`config.mk`:
```
export PLATFORM = asap7
export DESIGN_NAME = aes_input_loader
export DESIGN_NICKNAME = d
export VERILOG_FILES = /design/src/rtl/aes_input_loader.sv
export SDC_FILE = /design/constraint.sdc
export NUM_CORES = 1
export LEC_CHECK = 0
export BUFFER_PORTS_ARGS = -buffer_cell BUFx2_ASAP7_75t_R
export CAP_MARGIN = 20
export CORE_MARGIN = 0.5
export CORE_UTILIZATION = 55
export CORNER = WC
export DETAILED_ROUTE_END_ITERATION = 7
export HOLD_SLACK_MARGIN = 12.0
export MAX_ROUTING_LAYER = M5
export PLACE_DENSITY = 0.92
export REMOVE_ABC_BUFFERS = 1
export SYNTH_ARGS = -nofsm -noshare
export SYNTH_HDL_FRONTEND = slang
export SYNTH_SLANG_ARGS = --single-unit
```
`constraint.sdc`:
```
# times in ps, capacitances in fF
create_clock -name clk -period 630 [get_ports clk]
set_input_delay 31.5 -clock clk [delete_from_list [all_inputs] [get_ports clk]]
set_output_delay 31.5 -clock clk [all_outputs]
set_load 2 [all_outputs]
```
`src/rtl/aes_input_loader.sv`:
```
// Command-driven loader that assembles an AES plaintext block and a 128/192/256-bit key
// from a DIN_W-wide beat stream, then holds key_start until the engine reports done.
module aes_input_loader #(
   parameter int DIN_W = 8
) (
   input  logic               clk,
   input  logic               rst_,
   input  logic [2:0]         cmd,
   input  logic               cmd_valid,
   input  logic [1:0]         key_len,
   input  logic [DIN_W-1:0]   din,
   input  logic               din_valid,
   output logic               din_ready,
   output logic               ready,
   input  logic               transformer_done,
   output logic               key_start,
   output logic [127:0]       plain_out,
   output logic [255:0]       key_out,
   output logic [1:0]         key_len_out,
   output logic               pt_loaded,
   output logic               key_loaded,
   output logic               err
);

   localparam int PT_BEATS = 128 / DIN_W;
   localparam int CNT_W    = 6;

   localparam logic [2:0] CMD_NOP      = 3'b000;
   localparam logic [2:0] CMD_LOAD_PT  = 3'b001;
   localparam logic [2:0] CMD_LOAD_KEY = 3'b010;
   localparam logic [2:0] CMD_START    = 3'b011;
   localparam logic [2:0] CMD_CLEAR    = 3'b100;

   typedef enum logic [1:0] {S_IDLE, S_LOAD_PT, S_LOAD_KEY, S_RUN} state_t;

   state_t             state, state_nxt;
   logic [CNT_W-1:0]   cnt;
   logic [CNT_W-1:0]   key_last;
   logic [1:0]         len_pend;
   logic               reject;
   logic               pt_last;
   logic               key_done;

   // Key beats enter at the bottom of the active K-bit field; bits below the field stay zero.
   function automatic logic [255:0] key_shift(input logic [255:0] k,
                                              input logic [DIN_W-1:0] d,
                                              input logic [1:0] len);
      logic [255:0] ext;
      ext = {{(256-DIN_W){1'b0}}, d};
      case (len)
         2'b00:   ext = ext << 128;
         2'b01:   ext = ext << 64;
         default: ext = ext;
      endcase
      return (k << DIN_W) | ext;
   endfunction

   always_comb begin
      case (len_pend)
         2'b00:   key_last = CNT_W'(128 / DIN_W - 1);
         2'b01:   key_last = CNT_W'(192 / DIN_W - 1);
         default: key_last = CNT_W'(256 / DIN_W - 1);
      endcase
   end

   assign pt_last  = (cnt == CNT_W'(PT_BEATS - 1));
   assign key_done = (cnt == key_last);

   always_ff @(posedge clk) begin
      if (rst_) state <= S_IDLE;
      else      state <= state_nxt;
   end

   always_comb begin
      state_nxt = state;
      din_ready = 1'b0;
      ready     = 1'b0;
      key_start = 1'b0;
      reject    = 1'b0;
      case (state)
         S_IDLE: begin
            ready = 1'b1;
            if (cmd_valid) begin
               case (cmd)
                  CMD_NOP:      ;
                  CMD_LOAD_PT:  state_nxt = S_LOAD_PT;
                  CMD_LOAD_KEY: if (key_len != 2'b11) state_nxt = S_LOAD_KEY;
                                else                  reject    = 1'b1;
                  CMD_START:    if (pt_loaded && key_loaded) state_nxt = S_RUN;
                                else                         reject    = 1'b1;
                  CMD_CLEAR:    ;
                  default:      reject = 1'b1;
               endcase
            end
         end
         S_LOAD_PT: begin
            din_ready = 1'b1;
            if (din_valid && pt_last) state_nxt = S_IDLE;
         end
         S_LOAD_KEY: begin
            din_ready = 1'b1;
            if (din_valid && key_done) state_nxt = S_IDLE;
         end
         S_RUN: begin
            key_start = 1'b1;
            if (transformer_done) state_nxt = S_IDLE;
         end
         default: state_nxt = S_IDLE;
      endcase
   end

   always_ff @(posedge clk) begin
      if (rst_) begin
         plain_out   <= '0;
         key_out     <= '0;
         cnt         <= '0;
         len_pend    <= '0;
         key_len_out <= '0;
         pt_loaded   <= 1'b0;
         key_loaded  <= 1'b0;
         err         <= 1'b0;
      end else begin
         err <= reject;
         case (state)
            S_IDLE: begin
               if (cmd_valid) begin
                  case (cmd)
                     CMD_LOAD_PT: begin
                        plain_out <= '0;
                        pt_loaded <= 1'b0;
                        cnt       <= '0;
                     end
                     CMD_LOAD_KEY: if (key_len != 2'b11) begin
                        key_out    <= '0;
                        key_loaded <= 1'b0;
                        len_pend   <= key_len;
                        cnt        <= '0;
                     end
                     CMD_CLEAR: begin
                        plain_out  <= '0;
                        key_out    <= '0;
                        pt_loaded  <= 1'b0;
                        key_loaded <= 1'b0;
                     end
                     default: ;
                  endcase
               end
            end
            S_LOAD_PT: if (din_valid) begin
               plain_out <= {plain_out[127-DIN_W:0], din};
               if (pt_last) begin
                  pt_loaded <= 1'b1;
                  cnt       <= '0;
               end else begin
                  cnt <= cnt + 1'b1;
               end
            end
            S_LOAD_KEY: if (din_valid) begin
               key_out <= key_shift(key_out, din, len_pend);
               if (key_done) begin
                  key_loaded  <= 1'b1;
                  key_len_out <= len_pend;
                  cnt         <= '0;
               end else begin
                  cnt <= cnt + 1'b1;
               end
            end
            S_RUN: if (transformer_done) begin
               plain_out <= '0;
               pt_loaded <= 1'b0;
            end
            default: ;
         endcase
      end
   end

endmodule

```
==> reports/results.env <==
OUTCOME='completed'
CLOCKROOTBUFFER='BUFx8'
FINAL_GP_CONGESTION=0.664
FIRST_GLOBAL_VIAS=16600
WORST-R2R-SETUP-SLACK_PS=42
POSTSYNTH.TOPFLOPCELL='DFFHQNx1'
ARRIVAL_PS=691
INITIALDRTVIOLATIONCOUNT=771
MAXSLEWVIOLCOUNT=0
DPL_CELL_AREA_UM2=268
DRT-WIRELENGTH-PER-CELL_UM=2.27
CRITICAL_PATH_REQUIRED_PS=733
LAYOUT.NETS=2240
DIE_H_UM=23.6
GRT_START_MAX_NET_PINS=101
CLOCK-SKEW-FINAL_PS=14.8
CTS_BUFFERS=23
TRITONCTS_CLOCK_TREE='done'
FLOORPLAN.DIE_AREA_UM2=555
CP_SLOWEST_STAGE_DELAY_PS=144
POST_CTS_HOLD_BUFFER_COUNT=47
MOST_FREQUENT_STANDARD_CELL_IN_THE_LAYOUT_EXCLUDING_FILL_AND_TAP_CELLS='BUFx2'
TIMING.FINAL.HOLD_VIOLATIONS=0
SYNTH.DISTINCT_CELLS=38
POSTCTSRESIZEDCELLS=0
GLOBAL_ROUTE_WIRE_LENGTH_BEFORE_REPAIR_MM=8.43
CRITICAL_PATH.REG2REG.STARTPOINT='state[0]$_SDFFE_PP0P_'
SYNTH.AVG_CELL_AREA_UM2=0.132
ASYNCSETRESETFLOPFRACSYNTH=0
ANTENNA_VIOLATING_NETS_POST_ROUTE=0
HOLD_END='key_out[130]$_SDFFE_PP0P_'
CTS_HTREE_LEVELS=1
FLOORPLAN.INITIALDENSITY=0.555
CLKSINKCOUNT=399
CAP_VIOLATIONS=0
MIN-DELAY-START='din[2]'
PATH_CELLS='BUFx5 -> BUFx5 -> AO21x1 -> OA211x2'
PATH_CLK_SLEW_PS=24
YS.WARNINGS.COUNT=1
POSTSYNTHCELLCOUNT=2114
SETUP_VIOL=0
BOUNDARYPINS=410
PATH_BUF_INV=2
SEQ_AREA_FRAC_SYNTH=0.416
LAYOUT_COMMON_CELLS='BUFx2 (480), INVx1 (407), DFFHQNx1 (398), AO21x1 (282), OA211x2 (257)'
MAX-VDD-IR-DROP_V=0.00328
PLACEABLE_AREA_UM2=505
MAX_FREQ_MHz=1700
RELSLEWSLACK=0.0869
NUM_ROWS=83
VIA_COUNT=18200
WHS_PATH_DEPTH=4
ENDPOINT_CLASS_OF_THE_CRITICAL_PATH='flop'
GROUTE.USAGE.OVERALL=0.147
DRT-PASS1-ITER-COUNT=6
HOLDCRITPATHCLASS='in -> reg'
FINALINSTANCEAREA_UM2=281
DETAILEDPLACE.WORSTSLACK_PS=85.2
WORSTREGTOREGCELLS=4
DIE-WIDTH_UM=23.6
CP_TOP_FAMILY='buffers and inverters'
CTS-ROOT-TO-SINK-BUFFERS=3
POST_DRT_VIA_CELL_RATIO=7.59
FIN_CRIT_PS=588
CRIT_PATH_MAX_FANOUT=100
YOSYS_REGISTER_BITS=399
RSZ0062_AT_GRT='false'
PLACE.DETAILED.HPWL_MM=3.76
DRT_WL_TOTAL_MM=5.45
MAPPEDNETLISTAREA_UM2=280
WORST-SETUP-PATH-TYPE='reg -> reg'
CPMOSTUSEDCELL='BUFx5'
PERIOD_SHARE=0.933
GRT_OVERFLOW=0
TIMING.CRITICAL_PATH.FROM_TYPE='flop'
FIN_WS_PS=42.1
TIMING.RR.END='key_out[228]$_SDFFE_PP0P_'
WORST_SKEW_PAIR.LATE_LATENCY_PS=135
POWER_DENSITY_nW_PER_UM2=5110
SYNTHTOLAYOUTAREAGROWTH_PCT=0.339
CRIT_SLOWEST_CELL='BUFx5'
NUMBER_OF_I_O_PORT_BUFFERS=409
WORST_SLEW_PIN_SLEW_PS=292
DRT_DRC_VIOLATIONS_LEFT=0
POSTCTSSETUPREPAIRBUFS=0
LEAKAGEPOWER_nW=4140
INSERTEDDIODECOUNT=0
DRIVE_GT1_FRAC=0.426
==> registers in the layout (all words and copies together), names as in the netlist <==
name,cells
key_out,256
plain_out,128
len_pend,2
err,1
key_len_out,2
pt_loaded,1
key_loaded,1
cnt,6
state,2
==> cell usage after synthesis (3+ instances only) <==
| cell | count | share of area |
|---|---|---|
| AND2x2 | 134 | 0.042 |
| AND3x1 | 7 | 0.0022 |
| AND4x1 | 3 | 0.0011 |
| AND5x1 | 3 | 0.0013 |
| AO21x1 | 282 | 0.088 |
| AOI21x1 | 10 | 0.0042 |
| BUFx12f | 23 | 0.022 |
| BUFx2 | 118 | 0.031 |
| BUFx3 | 65 | 0.020 |
| BUFx4 | 3 | 0.0011 |
| BUFx4f | 3 | 0.0013 |
| BUFx6f | 202 | 0.11 |
| DFFHQNx1 | 399 | 0.42 |
| INVx1 | 408 | 0.064 |
| NAND2x1 | 9 | 0.0028 |
| NAND2x2 | 3 | 0.0016 |
| NOR2x1 | 10 | 0.0031 |
| OA211x2 | 257 | 0.11 |
| OA21x2 | 5 | 0.0018 |
| OAI21x1 | 6 | 0.0025 |
| OAI22x1 | 128 | 0.067 |
| OR2x2 | 3 | 0.00094 |
| OR3x1 | 12 | 0.0038 |
==> worst max path at each step <==
stage,cells past startpoint,from,to
2_1_floorplan,4,state[0]$_SDFFE_PP0P_,pt_loaded$_SDFFE_PP0P_
3_3_place_gp,7,state[1]$_SDFFE_PP0P_,plain_out[32]$_SDFFE_PP0P_
3_5_place_dp,5,state[1]$_SDFFE_PP0P_,key_out[252]$_SDFFE_PP0P_
4_1_cts,7,state[1]$_SDFFE_PP0P_,key_out[1]$_SDFFE_PP0P_
5_1_grt,7,state[1]$_SDFFE_PP0P_,key_out[6]$_SDFFE_PP0P_
6_report,4,state[0]$_SDFFE_PP0P_,key_out[228]$_SDFFE_PP0P_
==> metal layers <==
layer | up-vias | wire length (um) | global-route usage
M7 | - | 0 | -
M6 | 0 | 0 | -
M5 | 0 | 183 | 0.0257
M4 | 216 | 746 | 0.0371
M3 | 1449 | 2560 | 0.219
M2 | 9675 | 1960 | 0.272
M1 | 6888 | - | -
==> cell families after synthesis <==
kind of cell | Yosys count | share of synthesized area
and+or+nand+nor | 188 | 0.0605
DFF | 399 | 0.416
xor gates and xnor gates | 4 | 0.00234
AOI/OAI and AO/OA | 699 | 0.277
buffers and inverters | 824 | 0.244
==> per-stage QoR <==
step | hold slack, ps | setup TNS, ps | total power (W) | std cells | util
floorplan | 22.8 | -660063 | 0.000951 | 1700 | -
global placement | 88.9 | 0 | 0.00100 | 2315 | 0.531
detailed placement | 91.5 | 0 | 0.00101 | 2315 | 0.531
CTS | 12.5 | 0 | 0.00143 | 2402 | 0.556
global route | 12.9 | 0 | 0.00147 | 2403 | 0.557
finish | 20.0 | 0 | 0.00143 | 2403 | 0.557
==> final cells by class <==
cell class | count | area (um2)
clock buffers | 32 | 8.68
multi-input cells | 891 | 95.2
well taps | 166 | 4.84
inverters | 410 | 18.0
clock inverters | 8 | 0.671
fillers | 2119 | 224
flip-flops and latches | 399 | 116
repair buffers | 497 | 37.1
==> report_power, final <==
| group | internal [W] | switching (W) | leakage (nW) | total (W) |
|---|---|---|---|---|
| Combinational | 0.000135 | 0.000189 | 2920 | 0.000327 |
| Clock | 0.000232 | 0.000206 | 197 | 0.000437 |
| Sequential | 0.000656 | 0.0000126 | 1030 | 0.000670 |
==> worst register-to-register path, stage by stage (launching register included) <==
cell and delay, ps:
DFFHQNx3 129, BUFx5 106, BUFx5 186, AO21x1 97
OA211x2 40
Note: power is estimated with default switching activity, not from simulation.
